## config.mk

```make
export PLATFORM = ihp-sg13g2
export DESIGN_NAME = rom_bootloader
export DESIGN_NICKNAME = d
export VERILOG_FILES = /design/src/rtl/rom_boot_pkg.sv /design/src/rtl/rom_bootloader_word_unpacker.sv /design/src/rtl/rom_bootloader.sv
export SDC_FILE = /design/constraint.sdc
export NUM_CORES = 1
export LEC_CHECK = 0
export ABC_AREA = 1
export BUFFER_PORTS_ARGS = -buffer_cell sg13g2_buf_2
export CORE_MARGIN = 20
export CORE_UTILIZATION = 50
export CTS_CLUSTER_SIZE = 4
export DETAILED_ROUTE_END_ITERATION = 12
export PLACE_DENSITY = 0.77
export SLEW_MARGIN = 20
export SYNTH_ARGS = -nofsm -noshare
export SYNTH_HDL_FRONTEND = slang
export SYNTH_SLANG_ARGS = --single-unit
```

## constraint.sdc

```tcl
create_clock -name ck16 -period 4.3 [get_ports ck16]
set_input_delay 0.86 -clock ck16 [delete_from_list [all_inputs] [get_ports ck16]]
set_output_delay 0.86 -clock ck16 [all_outputs]
set_load 0.02 [all_outputs]
```

## src/rtl/rom_boot_pkg.sv

```systemverilog
// rom_boot_pkg: shared constants and state encoding for the ROM bootloader
package rom_boot_pkg;
    localparam int SRAM_AW    = 19;
    localparam int WORD_BYTES = 4;
    typedef enum logic [2:0] {
        IDLE     = 3'd0,
        WRITE    = 3'd1,
        ACK      = 3'd2,
        WAIT_LOW = 3'd3,
        DONE     = 3'd4
    } state_t;
endpackage

```

## src/rtl/rom_bootloader_word_unpacker.sv

```systemverilog
// word_unpacker: holds one 32-bit host word and presents it MSB-first, one byte per advance
module word_unpacker
    import rom_boot_pkg::*;
(
    input  logic        clk,
    input  logic        rst_n,
    input  logic        load,
    input  logic        advance,
    input  logic [31:0] word,
    output logic [7:0]  byte_out,
    output logic        last
);
    logic [31:0] shreg;
    logic [1:0]  idx;
    always_ff @(posedge clk) begin
        if (!rst_n) begin
            shreg <= '0;
            idx   <= '0;
        end else if (load) begin
            shreg <= word;
            idx   <= '0;
        end else if (advance) begin
            shreg <= {shreg[23:0], 8'h00};
            idx   <= idx + 2'd1;
        end
    end
    assign byte_out = shreg[31:24];
    assign last     = idx == 2'(WORD_BYTES - 1);
endmodule

```

## src/rtl/rom_bootloader.sv

```systemverilog
// rom_bootloader: streams host ROM words into SRAM one byte at a time, then flags initialised.
// Define ROM_BOOTLOADER_CHECKSUM_EN to accumulate a 16-bit sum of written bytes on rom_checksum.
module rom_bootloader
    import rom_boot_pkg::*;
#(
    parameter logic [SRAM_AW-1:0] BASE_ADDR = 19'h00000,
    parameter int                 ROM_BYTES = 49152
) (
    input  logic               ck16,
    input  logic               pown_reset_n,
    input  logic [31:0]        host_bootdata,
    input  logic               host_bootdata_req,
    output logic               host_bootdata_ack,
    output logic [SRAM_AW-1:0] romwrite_addr,
    output logic [7:0]         romwrite_data,
    output logic               romwrite_wr,
    input  logic               romwrite_ready,
    output logic               host_rom_initialised,
    output logic [15:0]        rom_checksum
);
    localparam int CW = SRAM_AW + 1;
    state_t        state, next_state;
    logic [CW-1:0] count;
    logic [7:0]    cur_byte;
    logic          last, load, advance;
    assign load    = state == IDLE && host_bootdata_req;
    assign advance = state == WRITE && romwrite_ready;
    word_unpacker u_unpack (
        .clk      (ck16),
        .rst_n    (pown_reset_n),
        .load     (load),
        .advance  (advance),
        .word     (host_bootdata),
        .byte_out (cur_byte),
        .last     (last)
    );
    always_ff @(posedge ck16) begin
        if (!pown_reset_n) state <= IDLE;
        else               state <= next_state;
    end
    // WAIT_LOW keeps a held req from being captured a second time
    always_comb begin
        next_state = state;
        unique case (state)
            IDLE:     next_state = host_bootdata_req ? WRITE : IDLE;
            WRITE:    next_state = advance && last ? ACK : WRITE;
            ACK:      next_state = count == CW'(ROM_BYTES) ? DONE : WAIT_LOW;
            WAIT_LOW: next_state = host_bootdata_req ? WAIT_LOW : IDLE;
            DONE:     next_state = DONE;
            default:  next_state = IDLE;
        endcase
    end
    always_comb begin
        romwrite_wr          = state == WRITE;
        romwrite_data        = state == WRITE ? cur_byte : 8'h00;
        romwrite_addr        = BASE_ADDR + count[SRAM_AW-1:0];
        host_bootdata_ack    = state == ACK;
        host_rom_initialised = state == DONE;
    end
    always_ff @(posedge ck16) begin
        if (!pown_reset_n) count <= '0;
        else if (advance)  count <= count + CW'(1);
    end
`ifdef ROM_BOOTLOADER_CHECKSUM_EN
    always_ff @(posedge ck16) begin
        if (!pown_reset_n) rom_checksum <= '0;
        else if (advance)  rom_checksum <= rom_checksum + {8'h00, cur_byte};
    end
`else
    assign rom_checksum = 16'h0000;
`endif
    always_ff @(posedge ck16) begin
        assert (32'(BASE_ADDR) + 32'(ROM_BYTES) <= 32'(2 ** SRAM_AW) && ROM_BYTES % WORD_BYTES == 0 && ROM_BYTES > 0)
            else $error("rom_bootloader: BASE_ADDR/ROM_BYTES exceed the SRAM or are not whole words");
    end
endmodule

```

==> reports/metrics.yaml <==
status:
  status: "complete, but fails checks"
  violations: "max-fanout violations"
floorplan:
  well_tap_count: 0
  fp.dieArea_sq_um: 19900
  die_w_microns: 141
  initial_utilization: 0.516
  die_height_microns: 141
  io_pins: 82
  core_area_sq_um: 9910
  placementRows: 26
cts:
  clk_pin_slew_ns: 0.03
  cts_buffers: 17
  cts_tree: "built"
  clock_latency_ns: 0.33
  cts_resized: 0
  root_buffer: "buf_4"
  postCtsSetupBuffers: 0
  cts-hold-fix-buffers: 0
  cts-htree-levels: 4
  clock_sinks: 57
  cts.path.max_buffers: 2
routing:
  antenna_left: 0
  dr.pass1.iters: 4
  via_per_inst: 5.20
  drt_iter0_markers: 136
  routed_wl_microns: 9840
  vias: 2414
  wire_per_inst_microns: 21.2
  drc: 0
global_routing:
  grt_use_total: 0.0698
  grt_pass1_wl_microns: 15100
  grt_pass1_vias: 2428
  antenna_found_initial: 0
  grt_start_max_net_pins: 17
  gr-total-overflow: 0
setup_path:
  crit_path_max_fanout: 6
  cp.arrival_ns: 2.49
  crit_type: "in -> reg"
  critPathLaunchType: "primary input"
  required_ns: 4.50
  crit_path_end_kind: "register"
timing:
  setup_violations: 0
  rsz0062_at_grt: "false"
  maxSlewViolCount: 0
  clock-skew-final_ns: 0.00261
  max_slew_margin: 0.881
  fanout_violations: 1
  worst_slack_ns: 2.01
  worst_pin_slew_ns: 0.298
  tns_ns: 0
  hold_viol_final: 0
  timing.final.crit_share: 0.532
  fmax_mhz: 437
  fin_crit_ns: 2.29
synthesis:
  yosysTopAreaCellShare: 0.547
  yosys_warnings: 1
  ys_seq_area_frac: 0.547
  ys_ff_latch: 57
  synthCells: 333
  avgSynthCellArea_sq_um: 15.3
  yosysTopAreaCell: "dfrbpq_1"
  syn_area_sq_um: 5110
  ys_types: 23
  synth_area_leaders: "dfrbpq_1 (55%), nor2_1 (7.0%), buf_1 (6.8%), a221oi_1 (4.8%), inv_1 (3.8%)"
placed_design:
  dp_hpwl_microns: 7850
  port-buffer-count: 65
  post-place-ws_ns: 1.70
  routabilityCongestion: 0.511
final_layout:
  synthToLayoutAreaGrowth_pct: 25.8
  final_cell_mix: "buf_2 (65), dfrbpq_1 (57), tiehi (57)"
  utilization: 0.649
  final_common_cell: "buf_2"
  final_nets: 495
  antenna_cells: 0
  drive_above_1_share: 0.188
flow_run:
  maxCapViolCount: 0
power:
  power_density_nw_per_um2: 197
  total_leakage_power_nw: 249
  vdd_drop_max_uv: 2250
  power.total_mw: 1.27
hold_path:
  min_path_type: "reg -> reg"
## routing by layer
| layer | wire length (microns) | track usage | vias to the layer above |
|---|---|---|---|
| Metal5 | 9 | 0 | - |
| Metal4 | 160 | 0 | 5 |
| Metal3 | 4230 | 0.108 | 55 |
| Metal2 | 5450 | 0.180 | 1032 |
| Metal1 | - | - | 1322 |
## final cells by class
class                   count  area, sq um
clock buffers              17          392
clock inverters             7         38.1
fillers                   519         3480
inverters                  37          203
multi-input cells         188         1730
flip-flops and latches     57         2790
tie cells                  73          530
repair buffers             85          735
## cells in the mapped netlist (all sizes together)
library cell   n
dfrbpq        57
nor2          50
buf           49
inv           37
nand2         25
nor3          20
a221oi        17
nor2b         17
a22oi         15
a21oi         14
o21ai         12
nor4           6
nand3          4
nand4          3
and2           2
nand2b         2
and3           1
tiehi          1
tielo          1
## worst paths after layout
| path | startpoint | cells after the start | slack [ns] | end |
|---|---|---|---|---|
| max | romwrite_ready | 10 | 2.01 | count[19]$_SDFFE_PN0P_ |
| min | u_unpack.shreg[22]$_SDFFE_PN0P_ | 2 | 0.30 | u_unpack.shreg[30]$_SDFFE_PN0P_ |
| max reg2reg | state[0]$_SDFF_PN0_ | 11 | 2.28 | count[19]$_SDFFE_PN0P_ |
| min reg2reg | u_unpack.shreg[22]$_SDFFE_PN0P_ | 2 | 0.30 | u_unpack.shreg[30]$_SDFFE_PN0P_ |
## critical path, stage by stage
cell      delay (ns)
buf_2           0.05
nand3_1         0.26
nor3_2          0.18
nand4_1         0.22
nor3_2          0.17
nand4_1         0.24
nor3_2          0.22
nand3_1         0.14
nand2b_1        0.06
nor2b_1         0.09
## registers in the layout, summed over array words and instances, names as in the netlist
name	cells
u_unpack.idx	2
u_unpack.shreg	32
count	20
state	3
## cell families (layout without fill, tap and decap cells)
| group | after synthesis | count (layout) | share of synthesized area |
|---|---|---|---|
| buffers and inverters | 86 | 146 | 0.111 |
| AOI/OAI and AO/OA | 58 | 58 | 0.126 |
| and+or+nand+nor | 130 | 130 | 0.213 |
| DFF | 57 | 57 | 0.547 |
| other | 2 | 73 | 0.00284 |
## power by group
| group | switching [mW] | internal [mW] | total (mW) |
|---|---|---|---|
| Combinational | 0.0516 | 0.0285 | 0.0801 |
| Clock | 0.150 | 0.284 | 0.434 |
| Sequential | 0.00708 | 0.745 | 0.752 |
## metrics by stage
step,cells,instance area [sq um],hold slack [ns]
after floorplan,404,5620,0.277
after global placement,440,5990,0.287
after detailed placement,440,5990,0.291
after CTS,464,6420,0.299
after global routing,464,6420,0.306
final,464,6420,0.299
Note: power is estimated with default switching activity, not from simulation.
